`src/rtl/macguffin_pkg.sv`:
```
`default_nettype none
// ============================================================================
//  Module      : macguffin_pkg
//  Description : Shared types and helpers for the block packer: byte width,
//                bytes-per-block helper, packer state encoding and the
//                block completion (zero fill / PKCS#7 fill) function.
//  Revision    : 1.0 - initial release
// ============================================================================
package macguffin_pkg;

    localparam int BYTE_W          = 8;
    // Widest block the fill helper can handle; packer blocks must not exceed it.
    localparam int MAX_BLOCK_W     = 256;
    localparam int MAX_BLOCK_BYTES = MAX_BLOCK_W / BYTE_W;

    typedef enum logic [0:0] {
        COLLECT = 1'b0,
        PAD     = 1'b1
    } pack_state_t;

    // Number of whole bytes carried by one block of the given width.
    function automatic int bytes_per_block(input int block_w);
        return block_w / BYTE_W;
    endfunction

    // Completes a block. blk holds nbytes collected bytes right-justified
    // (most recent byte in bits [7:0]). The result is left-justified within the
    // low nblk bytes: first byte on top, the nblk-nbytes unused low bytes filled
    // with zero, or with the PKCS#7 value nblk-nbytes when pad_en is set.
    function automatic logic [MAX_BLOCK_W-1:0] fill_block(
        input logic [MAX_BLOCK_W-1:0] blk,
        input int                     nbytes,
        input int                     nblk,
        input logic                   pad_en
    );
        logic [MAX_BLOCK_W-1:0] res;
        int                     nfill;
        logic [BYTE_W-1:0]      fill_val;
        nfill    = nblk - nbytes;
        fill_val = pad_en ? nfill[BYTE_W-1:0] : '0;
        res      = blk << (nfill * BYTE_W);
        for (int b = 0; b < MAX_BLOCK_BYTES; b++) begin
            if (b < nfill) begin
                res[b*BYTE_W +: BYTE_W] = fill_val;
            end
        end
        return res;
    endfunction

endpackage
`default_nettype wire

```
`src/rtl/axis_block_packer.sv`:
```
`default_nettype none
// ============================================================================
//  Module      : axis_block_packer
//  Description : Packs an 8-bit AXI4-Stream byte stream into BLOCK_SIZE-bit
//                blocks for the encryption pipeline. A message ends on
//                s_axis_tlast; its final (possibly partial) block is completed
//                and flagged with m_axis_tlast. Sustains one byte per cycle.
//                Build option AXIS_PKCS7_PAD_EN: when defined, final blocks are
//                PKCS#7 padded (with an extra full pad block when the message
//                ends on a block boundary); when undefined, unused low bytes of
//                a partial final block are zero-filled.
//                BLOCK_SIZE must be a multiple of 8, at least 16 and at most
//                MAX_BLOCK_W.
//  Revision    : 1.0 - initial release
// ============================================================================
module axis_block_packer
    import macguffin_pkg::*;
#(
    parameter int BLOCK_SIZE = 64
) (
    input  logic                  clk,
    input  logic                  rst,
    input  logic [BYTE_W-1:0]     s_axis_tdata,
    input  logic                  s_axis_tvalid,
    input  logic                  s_axis_tlast,
    output logic                  s_axis_tready,
    output logic [BLOCK_SIZE-1:0] m_axis_tdata,
    output logic                  m_axis_tvalid,
    output logic                  m_axis_tlast,
    input  logic                  m_axis_tready
);

    localparam int c_NBYTES = bytes_per_block(BLOCK_SIZE);
    localparam int c_CNT_W  = (c_NBYTES > 1) ? $clog2(c_NBYTES) : 1;
    localparam int c_BUF_W  = BLOCK_SIZE - BYTE_W;
    localparam logic [c_CNT_W-1:0] c_CNT_LAST = c_CNT_W'(c_NBYTES - 1);

`ifdef AXIS_PKCS7_PAD_EN
    localparam logic c_PAD_EN = 1'b1;
    // Extra block sent after a message that ends exactly on a block boundary.
    localparam logic [BLOCK_SIZE-1:0] c_PAD_BLOCK =
        BLOCK_SIZE'(fill_block('0, 0, c_NBYTES, 1'b1));
`else
    localparam logic c_PAD_EN = 1'b0;
`endif

    // ------------------------------------------------------------------------
    // State
    // ------------------------------------------------------------------------
    pack_state_t             r_state;
    logic [c_CNT_W-1:0]      r_cnt;
    // Only N-1 bytes ever wait here: the N-th byte closes the block directly.
    logic [c_BUF_W-1:0]      r_pack_buf;
    logic [BLOCK_SIZE-1:0]   r_m_data;
    logic                    r_m_valid;
    logic                    r_m_last;

    logic                    w_out_free;
    logic                    w_s_ready;
    logic                    w_accept;
    logic                    w_block_end;
    logic                    w_close;
    logic [BLOCK_SIZE-1:0]   w_shift_buf;
    logic [BLOCK_SIZE-1:0]   w_closed_block;

    assign w_out_free  = !r_m_valid || m_axis_tready;
    assign w_block_end = (r_cnt == c_CNT_LAST);
    assign w_accept    = s_axis_tvalid && w_s_ready;
    assign w_close     = w_accept && (w_block_end || s_axis_tlast);
    assign w_shift_buf = {r_pack_buf, s_axis_tdata};

    // Any byte that closes a block (last byte of a block or a tlast byte) needs
    // a free output register; otherwise the closed block would have nowhere to go.
    always_comb begin
        w_s_ready = 1'b0;
        if (r_state == COLLECT) begin
            w_s_ready = w_out_free || (!w_block_end && !s_axis_tlast);
        end
    end

    // Complete the block being closed: collected bytes plus the incoming byte.
    always_comb begin
        w_closed_block = BLOCK_SIZE'(fill_block(MAX_BLOCK_W'(w_shift_buf),
                                                int'(r_cnt) + 1,
                                                c_NBYTES, c_PAD_EN));
    end

    // Packer FSM, byte counter, packing buffer and output block register.
    always_ff @(posedge clk) begin
        if (rst) begin
            r_state    <= COLLECT;
            r_cnt      <= '0;
            r_pack_buf <= '0;
            r_m_data   <= '0;
            r_m_valid  <= 1'b0;
            r_m_last   <= 1'b0;
        end else begin
            if (w_accept) begin
                if (w_close) begin
                    r_cnt      <= '0;
                    r_pack_buf <= '0;
                end else begin
                    r_cnt      <= r_cnt + 1'b1;
                    r_pack_buf <= w_shift_buf[c_BUF_W-1:0];
                end
            end

            if (w_close) begin
                r_m_data  <= w_closed_block;
                r_m_valid <= 1'b1;
`ifdef AXIS_PKCS7_PAD_EN
                // A message ending on a block boundary is not final yet: the
                // pad block that follows carries tlast.
                r_m_last  <= s_axis_tlast && !w_block_end;
                if (s_axis_tlast && w_block_end) begin
                    r_state <= PAD;
                end
`else
                r_m_last  <= s_axis_tlast;
`endif
            end
`ifdef AXIS_PKCS7_PAD_EN
            else if ((r_state == PAD) && w_out_free) begin
                r_m_data  <= c_PAD_BLOCK;
                r_m_valid <= 1'b1;
                r_m_last  <= 1'b1;
                r_state   <= COLLECT;
            end
`endif
            else if (m_axis_tready) begin
                r_m_valid <= 1'b0;
                r_m_last  <= 1'b0;
            end
        end
    end

    assign s_axis_tready = w_s_ready;
    assign m_axis_tdata  = r_m_data;
    assign m_axis_tvalid = r_m_valid;
    assign m_axis_tlast  = r_m_last;

endmodule
`default_nettype wire
```
`config.mk`:
```
export PLATFORM = asap7
export DESIGN_NAME = axis_block_packer
export DESIGN_NICKNAME = d
export VERILOG_FILES = /design/src/rtl/macguffin_pkg.sv /design/src/rtl/axis_block_packer.sv
export SDC_FILE = /design/constraint.sdc
export NUM_CORES = 1
export LEC_CHECK = 0
export ABC_CLOCK_PERIOD_IN_PS = 660
export BUFFER_PORTS_ARGS = -buffer_cell BUFx4_ASAP7_75t_R
export CAP_MARGIN = 20
export CELL_PAD_IN_SITES_DETAIL_PLACEMENT = 0
export CELL_PAD_IN_SITES_GLOBAL_PLACEMENT = 2
export CORE_MARGIN = 1
export CORE_UTILIZATION = 42
export CORNER = WC
export DETAILED_ROUTE_END_ITERATION = 12
export GPL_TIMING_DRIVEN = 0
export PLACE_DENSITY = 0.84
export SYNTH_ARGS = -nofsm -noshare
export SYNTH_HDL_FRONTEND = slang
export SYNTH_SLANG_ARGS = --single-unit
```
`constraint.sdc`:
```
# times in ps, capacitances in fF
create_clock -name clk -period 660 [get_ports clk]
set_input_delay 66 -clock clk [delete_from_list [all_inputs] [get_ports clk]]
set_output_delay 66 -clock clk [all_outputs]
set_load 2 [all_outputs]
```
## Word level (Yosys, flattened, before mapping)

Index checks and enable logic that the tools add are counted.

| storage, ports and cells | value |
|---|---|
| register bits | 125 |
| output and inout bits | 67 |
| bits of input ports | 13 |

| cells by class | value |
|---|---|
| reductions and logical operators | 10 |
| add/sub/neg operators | 3 |
| shift operators | 1 |
| muxes and demuxes | 13 |
| equal/unequal tests | 1 |
| magnitude comparators | 8 |

Operator list:

| operator | count |
|---|---|
| $mux W8 | 8 |
| $shl A64 B32 Y64 | 1 |
| $mux W56 | 1 |
| $lt A4 B5 Y1 const A | 4 |
| $lt A3 B5 Y1 const A | 2 |
| $lt A1 B5 Y1 const A | 1 |
| $lt A2 B5 Y1 const A | 1 |
| $sub A4 B4 Y5 const A | 1 |
| $add A3 B1 Y4 const B | 1 |
| $add A3 B1 Y3 const B | 1 |
| $eq A3 B3 Y1 const B | 1 |
| $logic_and A1 B1 Y1 | 3 |
| $logic_not A1 Y1 | 3 |
| $logic_or A1 B1 Y1 | 3 |
| $mux W1 | 3 |
| $mux W3 | 1 |
| $reduce_bool A2 Y1 | 1 |

## Depth between registers and ports, before layout

Gate-level depths: netlist (run 1).

| logic depth | value |
|---|---|
| depth in word-level cells | 7 |
| depth in mapped cells | 7 |
| gate-level depth less buffers | 4 |

## Worst setup path after synthesis (run 1)

Ideal clock, no wire load.

| timing path | value |
|---|---|
| path type | register to register |
| from | register r_cnt[2] |
| to | register r_m_data[42], in the netlist m_axis_tdata[42] |
| library setup time | 28.2 ps |
| path slack | 293.1 ps |
| data required time | 631.8 ps |
| clock period less this slack | 366.9 ps |
| cell stages (with the launch flop) | 8 |
| arrival time | 338.7 ps |
| path through | DFFHQNx1 BUFx6f NOR3x2 OA21x2 BUFx3 BUFx3 OA21x2 OA21x2 |

| on the way | value |
|---|---|
| longest elaborated chain between the ends | 6 |

Ends and longest elaborated chain:

| item | RTL line | RTL |
|---|---|---|
| start, declared | axis_block_packer.sv:51 | `logic [c_CNT_W-1:0] r_cnt;` |
| start signal, assigned | axis_block_packer.sv:103 | `r_cnt <= r_cnt + 1'b1;` |
| branches (longest 6 deep; another with $sub A4 B4 Y5) | n/a |  |
| end signal, assigned | axis_block_packer.sv:109 | `r_m_data <= w_closed_block;` |
| end, declared | axis_block_packer.sv:54 | `logic [BLOCK_SIZE-1:0] r_m_data;` |

Several ways; the timed one is not identified.
A chain may end at the register's enable or synchronous reset.

## Worst setup path in the final report (run 1)

| timing path | value |
|---|---|
| from | register r_cnt[2] |
| to | output s_axis_tready |

| on the way | value |
|---|---|
| longest elaborated chain between the ends | 4 |

Ends and longest elaborated chain:

| item | RTL line | RTL |
|---|---|---|
| $eq A3 B3 Y1 | axis_block_packer.sv:67 | `assign w_block_end = (r_cnt == c_CNT_LAST);` |
| $logic_not A1 Y1 | axis_block_packer.sv:77 | `w_s_ready = w_out_free \|\| (!w_block_end && !s_axis_tlast);` |
| $logic_and A1 B1 Y1 | axis_block_packer.sv:77 |  |
| $logic_or A1 B1 Y1 | axis_block_packer.sv:77 |  |
| end, declared | axis_block_packer.sv:26 | `output logic s_axis_tready,` |

Every way passes these cells.

==> results of run 1 <==
## metal layers
metal  routed length, um  vias up  track usage  share of wire
M7                     0        -            0              0
M6                     0        0            0              0
M5                   105        0       0.0340          0.037
M4                   195      109       0.0187          0.069
M3                  1370      472        0.224           0.48
M2                  1170     4368        0.268           0.41
M1                     -     2939            -              -
## metrics by stage
| step | hold WS [ps] | total power [uW] | std cells | setup slack, ps |
|---|---|---|---|---|
| 3_3_place_gp | 77.6 | 255 | 984 | 249 |
| 6_report | 21.4 | 480 | 1025 | 216 |
| 2_1_floorplan | 71.6 | 240 | 792 | 293 |
| 4_1_cts | 0.463 | 481 | 1022 | 213 |
| 3_5_place_dp | 77.4 | 256 | 984 | 250 |
| 5_1_grt | 16.6 | 489 | 1025 | 202 |
## cell type report
type                    instances  area [um^2]  area share
multi-input cells             467         50.5       0.421
flip-flops and latches        125         36.5       0.304
repair buffers                 87         8.62      0.0718
plain buffers                 111         10.1      0.0846
well taps                     114         3.32      0.0277
clock buffers                  23         5.44      0.0453
clock inverters                 9         1.55      0.0129
inverters                      89         3.91      0.0326
## kinds of logic after synthesis
group	count (synthesis)	synth area share
and+or+nand+nor	159	0.143
AOI/OAI and AO/OA	308	0.357
DFF	125	0.361
buffers and inverters	200	0.139
## power groups by stage
stage | clock (uW) | combinational, uW | sequential, uW
after floorplan | 0 | 50.4 | 189
after global placement | 0 | 65.6 | 190
after detailed placement | 0 | 65.8 | 190
after CTS | 230 | 66.4 | 184
after global routing | 236 | 69.4 | 184
final | 229 | 67.0 | 184
## registers in the layout, indices dropped and copies added, names as in the netlist
register	cells
m_axis_tvalid	1
r_cnt	3
r_pack_buf	56
m_axis_tdata	64
m_axis_tlast	1
## worst max-delay path: stages, from the launching register on
cell	delay [ps]
DFFHQNx1	86
BUFx6f	45
NOR3x2	32
OAI21x1	38
BUFx4	50
## synthesized netlist by cell type, types with 6 or more instances
library cell | number | area, um^2
NOR2x1 | 37 | 3.24
AND2x2 | 50 | 4.37
OAI21x1 | 18 | 2.10
DFFHQNx1 | 125 | 36.5
BUFx2 | 80 | 5.83
OR2x2 | 13 | 1.14
NAND2x1 | 27 | 2.36
OAI22x1 | 60 | 8.75
OR4x1 | 6 | 0.612
OR3x1 | 7 | 0.612
OA211x2 | 18 | 2.10
AOI22x1 | 20 | 2.92
BUFx12f | 7 | 1.84
OA21x2 | 64 | 6.53
AOI211x1 | 7 | 1.22
AOI21x1 | 14 | 1.63
AO32x1 | 40 | 4.67
AND3x1 | 13 | 1.14
AO21x1 | 61 | 5.34
INVx1 | 88 | 3.85
BUFx3 | 16 | 1.40
## worst max-delay path by stage
stage                                         end  slack (ps)
finish                              s_axis_tready         216
global route                        s_axis_tready         202
CTS                                 s_axis_tready         213
detailed placement  m_axis_tdata[28]$_SDFFE_PP0P_         250
global placement    m_axis_tdata[28]$_SDFFE_PP0P_         249
floorplan           m_axis_tdata[42]$_SDFFE_PP0P_         293
## timing repair
action,4_1_cts,5_1_grt
hold buffers,6,3
endpoints found under the hold margin,6,3
endpoints found under the setup margin,0,0
==> flow_metrics.env, run 1 <==
export IMPL_reg2reg_from="r_cnt[2]$_SDFFE_PP0P_"
export IMPL_layout_commonest_cell="DFFHQNx1"
export IMPL_seqPwrFrac=0.383
export IMPL_cp_max_fo=10
export IMPL_whs_endpoint="m_axis_tlast$_SDFFE_PP0P_"
export IMPL_cp_data_required_time_ps=594
export IMPL_arrival_ps=378
export IMPL_power_internal_uw=356
export IMPL_run_status="finished clean"
export IMPL_drtPass1Iterations=5
export IMPL_post_cts_setup_buffers=0
export IMPL_ant_nets=0
export IMPL_syn_area_um2=101
export IMPL_h_tree_depth=4
export IMPL_dp_hpwl_um=2230
export IMPL_p_switching_uw=122
export IMPL_cts_resized=0
export IMPL_grt_pass1_wl_um=4110
export IMPL_cts_sinks=125
export IMPL_ys_warn_count=1
export IMPL_setup_tns_ps=0
export IMPL_num_vias=7888
export IMPL_worst_pin_slew_ps=122
export IMPL_skew_ps=8.34
export IMPL_diodes=0
export IMPL_p_comb_frac=0.140
export IMPL_numPortBuffers=78
export IMPL_syn_avg_cell_area_um2=0.128
export IMPL_sw_frac_of_total=0.254
export IMPL_final_hold_viol_count=0
export IMPL_hp_start="s_axis_tlast"
export IMPL_ys_ff_latch=125
export IMPL_drive_above_1_share=0.417
export IMPL_startpoint_type="register"
export IMPL_placed_area_um2=112
export IMPL_whs_path_depth=3
export IMPL_pwr_share_clk=0.478
export IMPL_syn2layout_area_growth_pct=18.7
export IMPL_setup_worst_path_class="register to output port"
export IMPL_path_clk_slew_ps=24
export IMPL_final_net_count=911
export IMPL_n_fill_cell=1238
export IMPL_setup_worst_path_start="r_cnt[2]$_SDFFE_PP0P_"
export IMPL_period_needed_ps=444
export IMPL_slew_violations=0
export IMPL_vdd_drop_max_v=0.00162
export IMPL_dieArea_um2=307
export IMPL_leakage_uw=1.75
export IMPL_cts_root_buf="BUFx4"
export IMPL_ff2ff_path_depth=7
export IMPL_wl_per_cell_um=2.77
export IMPL_min_path_type="input port to register"
export IMPL_finalSetupViolCount=0
export IMPL_core_um2=238
export IMPL_grt_remaining_overflow=0
export IMPL_rsz0062_at_grt="false"
export IMPL_cts_buffers=17
export IMPL_synth_nets=805
export IMPL_track_usage=0.112
export IMPL_r2r_end="m_axis_tdata[30]$_SDFFE_PP0P_"
export IMPL_start_util=0.425
export IMPL_synth_cells=792
export IMPL_synth_main_ff_cell="DFFHQNx1"
export IMPL_clk_latency_ps=125
export IMPL_fp_dieW_um=17.5
export IMPL_gp_congestion=0.613
export IMPL_route_detailed_drc=0
export IMPL_drv_cap=0
export IMPL_max_freq_ghz=2.25
export IMPL_period_share=0.672
export IMPL_rrSetupSlack_ps=243
export IMPL_die_h_um=17.5
export IMPL_maxSlewHeadroom=0.620
export IMPL_tritoncts="done"
export IMPL_finish_utilization=0.505
export IMPL_rows=57
export IMPL_clock_path_buffers=2
export IMPL_avgViaCountPerCell=7.70
export IMPL_power_density_nw_per_um2=4000
export IMPL_grt_start_max_net_pins=17
export IMPL_ios=80
export IMPL_grt_pass1_vias=6991
export IMPL_synth_seq_area_share=0.361
export IMPL_synth_cell_type_count=30
export IMPL_endpoint_kind="output port"
export IMPL_wirelength_um=2840
export IMPL_final_cell_mix="DFFHQNx1 (125), BUFx2 (89), INVx1 (88)"
export IMPL_fin_area_um2=120
export IMPL_drtIter0Drc=218
export IMPL_async_flop_share=0
No activity file was read; power rests on OpenSTA's default activity.
==> run 2: changes to the inputs <==
--- a/config.mk
+++ b/config.mk
@@ -5,17 +5,17 @@
 export SDC_FILE = /design/constraint.sdc
 export NUM_CORES = 1
 export LEC_CHECK = 0
-export ABC_CLOCK_PERIOD_IN_PS = 660
+export ABC_CLOCK_PERIOD_IN_PS = 425
 export BUFFER_PORTS_ARGS = -buffer_cell BUFx4_ASAP7_75t_R
 export CAP_MARGIN = 20
 export CELL_PAD_IN_SITES_DETAIL_PLACEMENT = 0
 export CELL_PAD_IN_SITES_GLOBAL_PLACEMENT = 2
 export CORE_MARGIN = 1
-export CORE_UTILIZATION = 42
+export CORE_UTILIZATION = 39
 export CORNER = WC
 export DETAILED_ROUTE_END_ITERATION = 12
 export GPL_TIMING_DRIVEN = 0
-export PLACE_DENSITY = 0.84
+export PLACE_DENSITY = 0.79
 export SYNTH_ARGS = -nofsm -noshare
 export SYNTH_HDL_FRONTEND = slang
 export SYNTH_SLANG_ARGS = --single-unit
==> constraint.sdc (replaced) <==
# times in ps, capacitances in fF
create_clock -name clk -period 425 [get_ports clk]
set_input_delay 42.5 -clock clk [delete_from_list [all_inputs] [get_ports clk]]
set_output_delay 42.5 -clock clk [all_outputs]
set_load 2 [all_outputs]
==> flow_metrics.env, run 2 (synthesis gave the netlist of run 1 again) <==
export IMPL_run_status="finished clean"
export IMPL_period_needed_ps=413
export IMPL_finish_utilization=0.468
export IMPL_tritoncts="done"
export IMPL_grt_remaining_overflow=0
export IMPL_clk_latency_ps=127
export IMPL_numPortBuffers=78
export IMPL_arrival_ps=531
export IMPL_reg2reg_from="r_cnt[0]$_SDFFE_PP0P_"
export IMPL_cts_buffers=17
export IMPL_leakage_uw=1.75
export IMPL_max_freq_ghz=2.42
export IMPL_grt_start_max_net_pins=17
export IMPL_crit_buf_inv=4
export IMPL_drtPass1Iterations=6
export IMPL_slew_violations=0
export IMPL_drtIter0Drc=230
export IMPL_wl_per_cell_um=2.84
export IMPL_wirelength_um=2940
export IMPL_cp_data_required_time_ps=543
export IMPL_setup_worst_path_start="r_cnt[0]$_SDFFE_PP0P_"
export IMPL_cts_resized=0
export IMPL_die_h_um=18.1
export IMPL_layout_commonest_cell="DFFHQNx1"
export IMPL_crit_path_top_delay_cell="DFFHQNx1"
export IMPL_largest_reg_flops=64
export IMPL_rrSetupSlack_ps=12
export IMPL_final_hold_viol_count=0
export IMPL_ff2ff_path_depth=7
export IMPL_h_tree_depth=4
export IMPL_core_um2=255
export IMPL_ant_nets=0
export IMPL_final_net_count=918
export IMPL_endpoint_kind="register"
export IMPL_power_density_nw_per_um2=6100
export IMPL_multi_input_area_um2=50.5
export IMPL_n_fill_cell=1339
export IMPL_route_detailed_drc=0
export IMPL_syn2layout_area_growth_pct=18.4
export IMPL_diodes=0
export IMPL_endpoint="m_axis_tdata[62]$_SDFFE_PP0P_"
export IMPL_period_share=0.971
export IMPL_critical_path_cell_chain="BUFx6f, INVx2, BUFx3, AO21x1, AOI22x1, AO32x1, BUFx2"
export IMPL_cts_root_buf="BUFx4"
export IMPL_fp_dieW_um=18.1
export IMPL_cpPeakStageDelay_ps=81
export IMPL_worst_pin_slew_ps=128
export IMPL_maxSlewHeadroom=0.599
export IMPL_grt_pass1_wl_um=4320
export IMPL_critical_path_top_delay_family="buffers and inverters"
export IMPL_drive_above_1_share=0.422
export IMPL_cp_max_fo=19
export IMPL_regArea_um2=36.5
export IMPL_skew_ps=8.35
export IMPL_track_usage=0.110
export IMPL_dp_hpwl_um=2280
export IMPL_final_cell_mix="DFFHQNx1 (125), BUFx2 (96), INVx1 (88)"
export IMPL_num_vias=7989
export IMPL_avgViaCountPerCell=7.71
export IMPL_dp_cells=988
export IMPL_drv_cap=0
export IMPL_r2r_end="m_axis_tdata[62]$_SDFFE_PP0P_"
export IMPL_rows=59
export IMPL_vdd_drop_max_v=0.00240
export IMPL_dieArea_um2=327
export IMPL_ios=80
export IMPL_setup_tns_ps=0
export IMPL_finalNonFillerCells=1036
export IMPL_path_depth=7
export IMPL_rsz0062_at_grt="false"
export IMPL_startpoint_type="register"
export IMPL_setup_worst_path_class="register to register"
export IMPL_grt_pass1_vias=7130
export IMPL_finalSetupViolCount=0
export IMPL_clock_path_buffers=2
export IMPL_cts_sinks=125
export IMPL_path_clk_slew_ps=23
export IMPL_start_util=0.395
export IMPL_gp_congestion=0.607
export IMPL_min_path_type="input port to register"
==> run 2: power by group <==
group	internal (uW)	total (uW)	switching (uW)
clock	215	339	124
sequential	281	285	3.44
combinational	47.2	105	56.2
==> run 2: metal layers <==
metal / vias to the layer above / global-route usage / wire (um)
M7: - / 0 / 0
M6: 0 / 0 / 0
M5: 0 / 0.0260 / 76
M4: 89 / 0.0243 / 234
M3: 513 / 0.223 / 1440
M2: 4434 / 0.264 / 1190
M1: 2953 / - / -
==> run 2: worst register-to-register path, stage delays in order (launching register included) <==
cell,delay (ps)
DFFHQNx1,81
BUFx6f,44
INVx2,44
BUFx3,74
AO21x1,62
AOI22x1,19
AO32x1,50
BUFx2,31
==> run 2: worst min-delay path by stage <==
stage / start / end / slack, ps / depth (start not counted)
2_1_floorplan: s_axis_tdata[1] / r_pack_buf[1]$_SDFFE_PP0P_ / 48 / 2
3_3_place_gp: r_pack_buf[53]$_SDFFE_PP0P_ / r_pack_buf[53]$_SDFFE_PP0P_ / 78 / 1
3_5_place_dp: r_pack_buf[50]$_SDFFE_PP0P_ / r_pack_buf[50]$_SDFFE_PP0P_ / 78 / 1
4_1_cts: s_axis_tdata[5] / r_pack_buf[5]$_SDFFE_PP0P_ / 2 / 4
5_1_grt: s_axis_tdata[3] / r_pack_buf[3]$_SDFFE_PP0P_ / 0.2 / 4
6_report: s_axis_tdata[2] / r_pack_buf[2]$_SDFFE_PP0P_ / 3 / 4
==> run 2: cell type report <==
| cell class | count | share of cell area |
|---|---|---|
| sequential | 125 | 0.305 |
| clock buffer | 24 | 0.0445 |
| clock inverter | 8 | 0.00609 |
| tap | 118 | 0.0288 |
| multi-input combinational | 467 | 0.422 |
| inverter | 89 | 0.0327 |
| buffer | 110 | 0.0842 |
| timing repair buffer | 95 | 0.0769 |
==> run 2: through the flow <==
| stage | hold slack, ps | area [um^2] | power, uW | worst slack, ps |
|---|---|---|---|---|
| after floorplan | 48.1 | 101 | 371 | 58.1 |
| after global placement | 78.0 | 112 | 396 | 11.5 |
| after detailed placement | 77.7 | 112 | 397 | 7.59 |
| after CTS | 1.57 | 120 | 732 | 3.34 |
| after global routing | 0.201 | 120 | 746 | 0.195 |
| final | 3.04 | 120 | 729 | 12.3 |
==> run 2: what timing repair did <==
action                     4_1_cts  5_1_grt
hold buffers                    15        1
setup endpoints to repair        0       10
hold endpoints to repair        17        1
setup buffers                    0        1
==> run 3: changes to the inputs <==
==> constraint.sdc (replaced) <==
# times in ps, capacitances in fF
create_clock -name clk -period 425 [get_ports clk]
set_input_delay 127.5 -clock clk [delete_from_list [all_inputs] [get_ports clk]]
set_output_delay 127.5 -clock clk [all_outputs]
set_load 2 [all_outputs]
==> flow_metrics.env, run 3 (synthesis gave the netlist of run 1 again) <==
export IMPL_drive_above_1_share=0.422
export IMPL_path_clk_slew_ps=23
export IMPL_reg2reg_from="r_cnt[0]$_SDFFE_PP0P_"
export IMPL_power_density_nw_per_um2=6090
export IMPL_ff2ff_path_depth=8
export IMPL_wl_m2_um=1200
export IMPL_grt_pass1_wl_um=4290
export IMPL_core_um2=255
export IMPL_h_tree_depth=4
export IMPL_start_util=0.395
export IMPL_track_usage=0.110
export IMPL_tritoncts="done"
export IMPL_cts_buffers=17
export IMPL_maxSlewHeadroom=0.611
export IMPL_cp_data_required_time_ps=298
export IMPL_skew_ps=7.56
export IMPL_numPortBuffers=78
export IMPL_whs_path_depth=3
export IMPL_route_detailed_drc=0
export IMPL_startpoint_type="register"
export IMPL_diodes=0
export IMPL_dp_hpwl_um=2280
export IMPL_cts_root_buf="BUFx4"
export IMPL_dp_slack_ps=-21.9
export IMPL_endpoint_kind="output port"
export IMPL_rrSetupSlack_ps=6
export IMPL_violations="setup timing"
export IMPL_avgViaCountPerCell=7.79
export IMPL_cpPeakStageDelay_ps=81
export IMPL_wl_per_cell_um=2.88
export IMPL_wirelength_um=2960
export IMPL_critical_path_cell_chain="BUFx6f, NOR3x2, OAI21x1, BUFx6f"
export IMPL_maxUsedRoutingLayer="M5"
export IMPL_arrival_ps=324
export IMPL_cts_sinks=125
export IMPL_rsz0062_at_grt="true"
export IMPL_drtIter0Drc=232
export IMPL_whs_endpoint="r_pack_buf[1]$_SDFFE_PP0P_"
export IMPL_wl_m4_um=240
export IMPL_vdd_drop_max_v=0.00242
export IMPL_finalSetupViolCount=1
export IMPL_die_h_um=18.1
export IMPL_final_hold_viol_count=0
export IMPL_layout_commonest_cell="DFFHQNx1"
export IMPL_grt_pass1_vias=7091
export IMPL_slew_violations=0
export IMPL_ant_nets=0
export IMPL_crit_path_top_delay_cell="DFFHQNx1"
export IMPL_dr_wl_m3_um=1450
export IMPL_r2r_end="m_axis_tdata[57]$_SDFFE_PP0P_"
export IMPL_worst_pin_slew_ps=125
export IMPL_syn2layout_area_growth_pct=18.7
export IMPL_fp_dieW_um=18.1
export IMPL_num_vias=8021
export IMPL_cp_max_fo=2
export IMPL_dieArea_um2=327
export IMPL_grt_start_max_net_pins=17
export IMPL_grt_remaining_overflow=0
export IMPL_clock_path_buffers=2
export IMPL_clk_latency_ps=126
export IMPL_drv_cap=0
export IMPL_gp_congestion=0.607
export IMPL_leakage_uw=1.78
export IMPL_final_cell_mix="DFFHQNx1 (125), INVx1 (88), BUFx4 (78)"
export IMPL_hp_start="s_axis_tdata[1]"
export IMPL_min_path_type="input port to register"
export IMPL_setup_worst_path_class="register to output port"
export IMPL_n_fill_cell=1342
export IMPL_fin_ws_ps=-26.3
export IMPL_crit_top_cell="BUFx6f"
export IMPL_final_net_count=911
export IMPL_max_freq_ghz=2.22
export IMPL_ios=80
export IMPL_run_status="complete, but fails checks"
export IMPL_rows=59
export IMPL_setup_tns_ps=-26.3
export IMPL_drtPass1Iterations=4
export IMPL_period_share=1.06
export IMPL_period_needed_ps=451
export IMPL_largest_reg_flops=64
[run 3: cell types whose count changed in the layout (fill, tap and decap cells not counted), sizes merged]
cell	delta
BUF	-7
[run 3: layer usage]
| layer | vias up | global-route usage |
|---|---|---|
| M7 | - | 0 |
| M5 | 0 | 0.0260 |
| M6 | 0 | 0 |
| M3 | 547 | 0.221 |
| M2 | 4445 | 0.262 |
| M4 | 90 | 0.0246 |
| M1 | 2939 | - |
[run 3: worst max-delay path: cells and delay by family, from the launching register on]
kind / cells / cell delay [ps]
flops: 1 / 81
buf+inv: 2 / 66
compound gates: 1 / 29
simple gates: 1 / 20
[run 3: worst max-delay path by stage]
stage	slack, ps	end	startpoint
4_1_cts	-33	s_axis_tready	r_cnt[2]$_SDFFE_PP0P_
3_3_place_gp	-21	m_axis_tdata[25]$_SDFFE_PP0P_	m_axis_tready
2_1_floorplan	43	m_axis_tdata[0]$_SDFFE_PP0P_	rst
3_5_place_dp	-22	m_axis_tdata[24]$_SDFFE_PP0P_	m_axis_tready
5_1_grt	-40	s_axis_tready	r_cnt[2]$_SDFFE_PP0P_
6_report	-26	s_axis_tready	r_cnt[0]$_SDFFE_PP0P_
[run 3: report_power, final]
group	internal (uW)	leakage, uW	total [uW]	switching (uW)
Combinational	47.7	1.34	105	56.3
Sequential	281	0.319	285	3.46
Clock	215	0.124	339	124
Total	544	1.78	730	184
[run 3: stage by stage]
stage | std cells | hold WS [ps] | area [um^2] | power (uW) | util
2_1_floorplan | 792 | 74.8 | 101 | 371 | -
3_3_place_gp | 988 | 78.0 | 112 | 396 | 0.440
3_5_place_dp | 988 | 77.7 | 112 | 397 | 0.440
4_1_cts | 1027 | 56.4 | 119 | 731 | 0.467
5_1_grt | 1029 | 55.7 | 120 | 746 | 0.469
6_report | 1029 | 58.5 | 120 | 730 | 0.469
[run 3: final cells by class]
cell class              count  area (um^2)  area share
plain buffers             111         10.7      0.0894
clock buffers              24         5.32      0.0444
clock inverters             8        0.729     0.00608
inverters                  89         3.94      0.0328
multi-input cells         467         50.6       0.422
flip-flops and latches    125         36.5       0.304
well taps                 118         3.44      0.0287
repair buffers             87         8.75      0.0730
[run 3: timing repair]
| action | CTS | global route |
|---|---|---|
| endpoints found under the hold margin | 0 | 0 |
| endpoints found under the setup margin | 1 | 57 |
| resized for setup | 19 | 11 |
| cloned | 0 | 1 |
| hold buffers | 0 | 0 |
| pin swaps | 2 | 4 |
| setup buffers | 7 | 1 |
